File: src/rtl/uart_bus_bridge_if.sv
// uart_bus_bridge_if: I/O bus shared by a bus initiator and the peripherals
// address/dout/w_en/r_en: initiator to peripherals; din: peripheral read data
// busy: initiator owns the bus, used by external arbitration with the CPU
interface uart_bus_bridge_if;
  logic [7:0] address;
  logic [7:0] dout;
  logic [7:0] din;
  logic w_en;
  logic r_en;
  logic busy;
  modport master(output address, dout, w_en, r_en, busy, input din);
  modport slave(input address, dout, w_en, r_en, busy, output din);
endinterface

File: src/rtl/uart_bus_bridge.sv
// uart_bus_bridge: UART command frames ('W' addr data / 'R' addr) turned into single I/O bus cycles
// clk, rst (async active-high); rx serial in (idle high); tx serial reply out (idle high)
// bus: master side of the I/O bus (address, dout, din, w_en, r_en, busy)
module uart_bus_bridge #(
  parameter logic [7:0] PRESCALE = 8'd103,
  parameter logic [15:0] TIMEOUT_TICKS = 16'd4096,
  parameter logic [7:0] CMD_WRITE = 8'h57,
  parameter logic [7:0] CMD_READ = 8'h52,
  parameter logic [7:0] ACK = 8'h06,
  parameter logic [7:0] NAK = 8'h15
) (
  input logic clk,
  input logic rst,
  input logic rx,
  output logic tx,
  uart_bus_bridge_if.master bus
);
  typedef enum logic [2:0] {R_IDLE, R_START, R_DATA, R_STOP, R_FERR} rx_state_t;
  typedef enum logic [3:0] {P_IDLE, P_ADDR_W, P_DATA, P_WR, P_ADDR_R, P_RD, P_RSTB, P_RWAIT, P_SEND} p_state_t;
  typedef enum logic [1:0] {T_IDLE, T_START, T_DATA, T_STOP} tx_state_t;
  rx_state_t r;
  p_state_t p;
  tx_state_t t;
  logic [7:0] tick_cnt, rsh, rx_byte, tx_byte, tsh;
  logic [3:0] rcnt, tcnt;
  logic [2:0] rbit, tbit;
  logic [15:0] to_cnt;
  logic tick, s1, s2, rx_valid, frame_err, take, tx_end;
  assign tick = tick_cnt == PRESCALE;
  // frame errors take priority over consumption so a bad frame never feeds the parser
  assign take = rx_valid && !frame_err && (p == P_IDLE || p == P_ADDR_W || p == P_DATA || p == P_ADDR_R);
  assign tx_end = tick && t == T_STOP && tcnt == 4'd15;
  always_ff @(posedge clk or posedge rst)
    if (rst) tick_cnt <= '0;
    else tick_cnt <= tick ? '0 : tick_cnt + 8'd1;
  always_ff @(posedge clk or posedge rst)
    if (rst) begin
      s1 <= 1'b1;
      s2 <= 1'b1;
      r <= R_IDLE;
      rcnt <= '0;
      rbit <= '0;
      rsh <= '0;
      rx_byte <= '0;
      rx_valid <= 1'b0;
      frame_err <= 1'b0;
    end else begin
      frame_err <= 1'b0;
      if (take) rx_valid <= 1'b0;
      if (tick) begin
        s1 <= rx;
        s2 <= s1;
        case (r)
          R_IDLE: begin
            rcnt <= '0;
            rbit <= '0;
            if (!s1 && !s2) r <= R_START;
          end
          R_START: begin
            rcnt <= rcnt == 4'd7 ? 4'd0 : rcnt + 4'd1;
            if (rcnt == 4'd7) r <= s2 ? R_IDLE : R_DATA;
          end
          R_DATA: begin
            rcnt <= rcnt + 4'd1;
            if (rcnt == 4'd15) begin
              rsh <= {s2, rsh[7:1]};
              rbit <= rbit + 3'd1;
              if (rbit == 3'd7) r <= R_STOP;
            end
          end
          R_STOP: begin
            rcnt <= rcnt + 4'd1;
            if (rcnt == 4'd15) begin
              r <= s2 ? R_IDLE : R_FERR;
              if (s2) begin
                rx_byte <= rsh;
                rx_valid <= 1'b1;
              end else frame_err <= 1'b1;
            end
          end
          R_FERR: if (s1 && s2) r <= R_IDLE;
          default: r <= R_IDLE;
        endcase
      end
    end
  // w_en/r_en are raised one state after address/dout settle, so both are stable a clock before the strobe
  always_ff @(posedge clk or posedge rst)
    if (rst) begin
      p <= P_IDLE;
      bus.address <= '0;
      bus.dout <= '0;
      bus.w_en <= 1'b0;
      bus.r_en <= 1'b0;
      bus.busy <= 1'b0;
      tx_byte <= '0;
      to_cnt <= '0;
    end else begin
      bus.w_en <= 1'b0;
      bus.r_en <= 1'b0;
      to_cnt <= take ? '0 : to_cnt + {15'd0, tick};
      if (frame_err && p != P_SEND) begin
        p <= P_SEND;
        tx_byte <= NAK;
        bus.busy <= 1'b1;
      end else case (p)
        P_IDLE: if (rx_valid) begin
          bus.busy <= 1'b1;
          tx_byte <= NAK;
          p <= rx_byte == CMD_WRITE ? P_ADDR_W : rx_byte == CMD_READ ? P_ADDR_R : P_SEND;
        end
        P_ADDR_W, P_ADDR_R: if (rx_valid) begin
          bus.address <= rx_byte;
          p <= p == P_ADDR_W ? P_DATA : P_RD;
        end else if (to_cnt >= TIMEOUT_TICKS) begin
          p <= P_IDLE;
          bus.busy <= 1'b0;
        end
        P_DATA: if (rx_valid) begin
          bus.dout <= rx_byte;
          p <= P_WR;
        end else if (to_cnt >= TIMEOUT_TICKS) begin
          p <= P_IDLE;
          bus.busy <= 1'b0;
        end
        P_WR: begin
          bus.w_en <= 1'b1;
          tx_byte <= ACK;
          p <= P_SEND;
        end
        P_RD: begin
          bus.r_en <= 1'b1;
          p <= P_RSTB;
        end
        // r_en is high in this cycle; the peripheral registers din at its end
        P_RSTB: p <= P_RWAIT;
        P_RWAIT: begin
          tx_byte <= bus.din;
          p <= P_SEND;
        end
        P_SEND: if (tx_end) begin
          p <= P_IDLE;
          bus.busy <= 1'b0;
        end
        default: p <= P_IDLE;
      endcase
    end
  always_ff @(posedge clk or posedge rst)
    if (rst) begin
      t <= T_IDLE;
      tx <= 1'b1;
      tcnt <= '0;
      tbit <= '0;
      tsh <= '0;
    end else if (tick) case (t)
      T_IDLE: if (p == P_SEND) begin
        t <= T_START;
        tx <= 1'b0;
        tsh <= tx_byte;
        tcnt <= '0;
      end
      T_START: begin
        tcnt <= tcnt + 4'd1;
        if (tcnt == 4'd15) begin
          t <= T_DATA;
          tx <= tsh[0];
          tbit <= '0;
        end
      end
      T_DATA: begin
        tcnt <= tcnt + 4'd1;
        if (tcnt == 4'd15) begin
          tsh <= tsh >> 1;
          tbit <= tbit + 3'd1;
          t <= tbit == 3'd7 ? T_STOP : T_DATA;
          tx <= tbit == 3'd7 ? 1'b1 : tsh[1];
        end
      end
      T_STOP: begin
        tcnt <= tcnt + 4'd1;
        if (tcnt == 4'd15) t <= T_IDLE;
      end
    endcase
endmodule
File: src/flat_wrapper.sv
// flat-port wrapper written by rule: the top's interface ports become plain ports
module uart_bus_bridge_flat 
#(
  parameter logic [7:0] PRESCALE = 8'd103,
  parameter logic [15:0] TIMEOUT_TICKS = 16'd4096,
  parameter logic [7:0] CMD_WRITE = 8'h57,
  parameter logic [7:0] CMD_READ = 8'h52,
  parameter logic [7:0] ACK = 8'h06,
  parameter logic [7:0] NAK = 8'h15
)
  (clk, rst, rx, tx, bus_address, bus_dout, bus_w_en, bus_r_en, bus_busy, bus_din);
  uart_bus_bridge_if bus_i ();
  input logic clk;
  input logic rst;
  input logic rx;
  output logic tx;
  output wire logic [$bits(bus_i.address)-1:0] bus_address;
  output wire logic [$bits(bus_i.dout)-1:0] bus_dout;
  output wire logic [$bits(bus_i.w_en)-1:0] bus_w_en;
  output wire logic [$bits(bus_i.r_en)-1:0] bus_r_en;
  output wire logic [$bits(bus_i.busy)-1:0] bus_busy;
  input wire logic [$bits(bus_i.din)-1:0] bus_din;
  assign bus_address = bus_i.address;
  assign bus_dout = bus_i.dout;
  assign bus_w_en = bus_i.w_en;
  assign bus_r_en = bus_i.r_en;
  assign bus_busy = bus_i.busy;
  assign bus_i.din = bus_din;
  uart_bus_bridge #(.PRESCALE(PRESCALE), .TIMEOUT_TICKS(TIMEOUT_TICKS), .CMD_WRITE(CMD_WRITE), .CMD_READ(CMD_READ), .ACK(ACK), .NAK(NAK)) u_core (.clk(clk), .rst(rst), .rx(rx), .tx(tx), .bus(bus_i));
endmodule
File: config.mk
export PLATFORM = asap7
export DESIGN_NAME = uart_bus_bridge_flat
export DESIGN_NICKNAME = d
export VERILOG_FILES = /design/src/rtl/uart_bus_bridge_if.sv /design/src/rtl/uart_bus_bridge.sv /design/src/flat_wrapper.sv
export SDC_FILE = /design/constraint.sdc
export NUM_CORES = 1
export LEC_CHECK = 0
export BUFFER_PORTS_ARGS = -buffer_cell BUFx4_ASAP7_75t_R
export CAP_MARGIN = 15
export CORE_ASPECT_RATIO = 1.2
export CORE_UTILIZATION = 33
export CORNER = BC
export DETAILED_ROUTE_END_ITERATION = 12
export SKIP_LAST_GASP = 1
export SLEW_MARGIN = 20
export SYNTH_ARGS = -nofsm -noshare
export SYNTH_HDL_FRONTEND = slang
export SYNTH_SLANG_ARGS = --single-unit
File: constraint.sdc
# times in ps, capacitances in fF
create_clock -name clk -period 820 [get_ports clk]
set_clock_uncertainty 5 [all_clocks]
set_input_delay 164 -clock clk [delete_from_list [all_inputs] [get_ports clk]]
set_output_delay 164 -clock clk [all_outputs]
set_load 0.5 [all_outputs]
==> run metrics <==
nets@finish 669; average wire per cell in the routed design 1.75 um; Pins Over Slew Limit 0; detailed-route DRC error count 0; arrival time of the worst setup path 352 ps; final hold viol count 0; standard cell with the maximum stage delay on the critical path BUFx3; cells along the critical path BUFx4 -> INVx2 -> BUFx3; width of the die 16.2 um; Worst EP required 855 ps; library cell with the highest instance count after synthesis DFFASRHQNx1; count of buffer and inverter cells on the critical path 3; Post-CTS Setup Repair Bufs 0; final period demand of the worst path 317 ps; number of port buffers 30; Finish-stage setup viols 0; number of detailed-route iterations in the first pass 3; HPWL after detailed placement 1020 um; final core utilization 38.2%; Fmax 3.16 GHz; placer's final routability congestion estimate 0.550; cell type group with the largest total delay on the critical path buffers and inverters; cell taking the most area after synthesis DFFASRHQNx1; ratio of cells with drive above 1 in the final layout 26.1%; H-Tree Level Count 3; DRC violation total after the first TritonRoute iteration 203; VDD IR-drop max 0.797 mV; clock root buffer BUFx4; Tcrit/Tclk final 38.6%; vertical extent of the die 19.0 um; vias after detailed routing 5252; portion of the post-synthesis area used by sequential elements 49.0%; Worst-Margin Slew 172 ps; count of antenna diodes in the layout 0; total number of clock tree sinks 103; number of hold buffers added after cts 0; largest net degree at the start of global routing 57; number of buffers created by CTS 9; power density over cell area 2470 nW/um^2; kind of end point of the critical path async pin; setup repair after global routing missed its margin no; routed wire length 1380 um; initial cell density of the core 33.6%; cells taking the most area after synthesis DFFASRHQNx1 (49%), OA21x2 (5.6%), AOI21x1 (4.5%); standard-cell row count 62; Resized Gates After CTS 0; FFs w/ async S/R, synth 100%; launching element type of the critical path input port; source-to-sink clock delay at the later pin of the worst-skew pair 50 ps; sum of negative setup slack 0 ps; largest stage delay on the critical path 69 ps; Hold/Removal Path Class register to register; CP max FO 56; clock slew at reported path FFs 23 ps; cell types with the highest counts after synthesis DFFASRHQNx1 (103), INVx1 (56), OA21x2 (44), AND2x2 (38), NAND2x1 (33); CTS tree done; total global-route track usage 5.60%; full die area 308 um^2; wire length of the first global-routing pass 2310 um; unique cell type count in the Yosys netlist 34; post-synthesis sequential element count 103; number of buffers on the longest clock path 2; grt ovf 0; leading register cell type out of synthesis DFFASRHQNx1; Core Region 237 um^2; Post-Syn Area 79.7 um^2; Layout Area Growth over Synthesis 13.7%; crit path kind input port to async pin; static power due to leakage 45.4 nW; Max-slew headroom 46.3%; post-detailed-route via-to-cell ratio 6.67; vias in the first global route 4906; post-synthesis cell count 542; count of warnings emitted by yosys 1; number of placed I/O pins 31; post-detailed-route count of antenna-violating nets 0; number of max-cap violations 0; share of Yosys cell area claimed by the top area cell type 49.0%; outcome finished, final reports clean; Avg Synthesized Cell Area 0.147 um^2
registers in the layout, indices dropped and copies added, names as in the netlist, 4 cells and up:
| register | cells |
|---|---|
| u_core.bus.address | 8 |
| u_core.bus.dout | 8 |
| u_core.p | 4 |
| u_core.rcnt | 4 |
| u_core.rsh | 8 |
| u_core.rx_byte | 8 |
| u_core.tcnt | 4 |
| u_core.tick_cnt | 8 |
| u_core.to_cnt | 16 |
| u_core.tsh | 8 |
| u_core.tx_byte | 8 |
placed cells by master, fill, tap and decap left out, types with 4 or more instances in the layout:
master / instances
OR5x1: 4
OAI21x1: 17
OR4x1: 16
INVx1: 55
AO21x1: 25
OR3x1: 30
AO32x1: 8
BUFx4: 39
DFFASRHQNx1: 103
TIEHIx1: 103
AND2x2: 38
XOR2x2: 11
OA211x2: 6
AO22x1: 4
AND3x1: 27
NAND2x1: 33
AOI21x1: 31
OR2x2: 18
OA21x2: 44
NOR2x1: 13
AND4x1: 9
worst reg2reg max path, stage delays in order (launching register included):
cell and delay (ps):
DFFASRHQNx1 58, OR3x2 47, NOR3x1 46, AND5x1 73, OA21x2 31
kinds of logic after synthesis:
| logic type | count (synthesis) | synth area share [%] |
|---|---|---|
| AOI/OAI and AO/OA | 140 | 19.1 |
| xor gates and xnor gates | 13 | 2.62 |
| adders and majority gates | 2 | 0.329 |
| buffers and inverters | 84 | 5.75 |
| DFF | 103 | 49.0 |
| other | 1 | 0.0549 |
| and+or+nand+nor | 199 | 23.1 |
layer usage:
layer / routed length [um] / GRT usage, % / share of wire (%)
M6: 0 / 0 / 0
M7: 0 / 0 / 0
M4: 63 / 0.827 / 4.6
M3: 758 / 12.6 / 55
M2: 526 / 11.8 / 38
M5: 32 / 1.91 / 2.3
path summary, 6_finish.rpt:
check | startpoint | to | slack, ps | cells after the start
setup / recovery | rst | u_core.s1 | 503 | 3
hold / removal | u_core.tsh[5] | u_core.tsh[5] | 34 | 1
setup reg to reg | u_core.tick_cnt[0] | u_core.rx_byte[5] | 547 | 4
hold reg to reg | u_core.tsh[5] | u_core.tsh[5] | 34 | 1
max in group clk | u_core.tx | tx | 527 | 2
min in group asynchronous | rst | u_core.to_cnt[10] | 142 | 2
final cells by class:
cell class	count	area (um^2)
clock buffers	11	1.33
multi-input cells	354	36.0
fillers	1129	146
well taps	124	3.62
repair buffers	31	3.15
inverters	56	2.46
flip-flops and latches	103	39.0
clock inverters	5	0.467
tie cells	103	4.51
report_power, final:
part	leakage [nW]	switching [mW]	internal [mW]
combinational	33.7	0.00856	0.00163
clock	1.42	0.0666	0.0446
sequential	10.3	0	0.103
metrics by stage:
stage               hold WS (ps)  area, um^2  setup WS, ps  power (mW)  std cells
floorplan                   32.2        84.1           380       0.114        644
global placement            33.5        88.8           465       0.116        771
detailed placement          33.6        88.8           463       0.116        771
CTS                         34.5        90.6           518       0.226        787
global route                35.2        90.6           502       0.232        787
finish                      34.2        90.6           503       0.224        787
No activity file was read; power rests on OpenSTA's default activity.
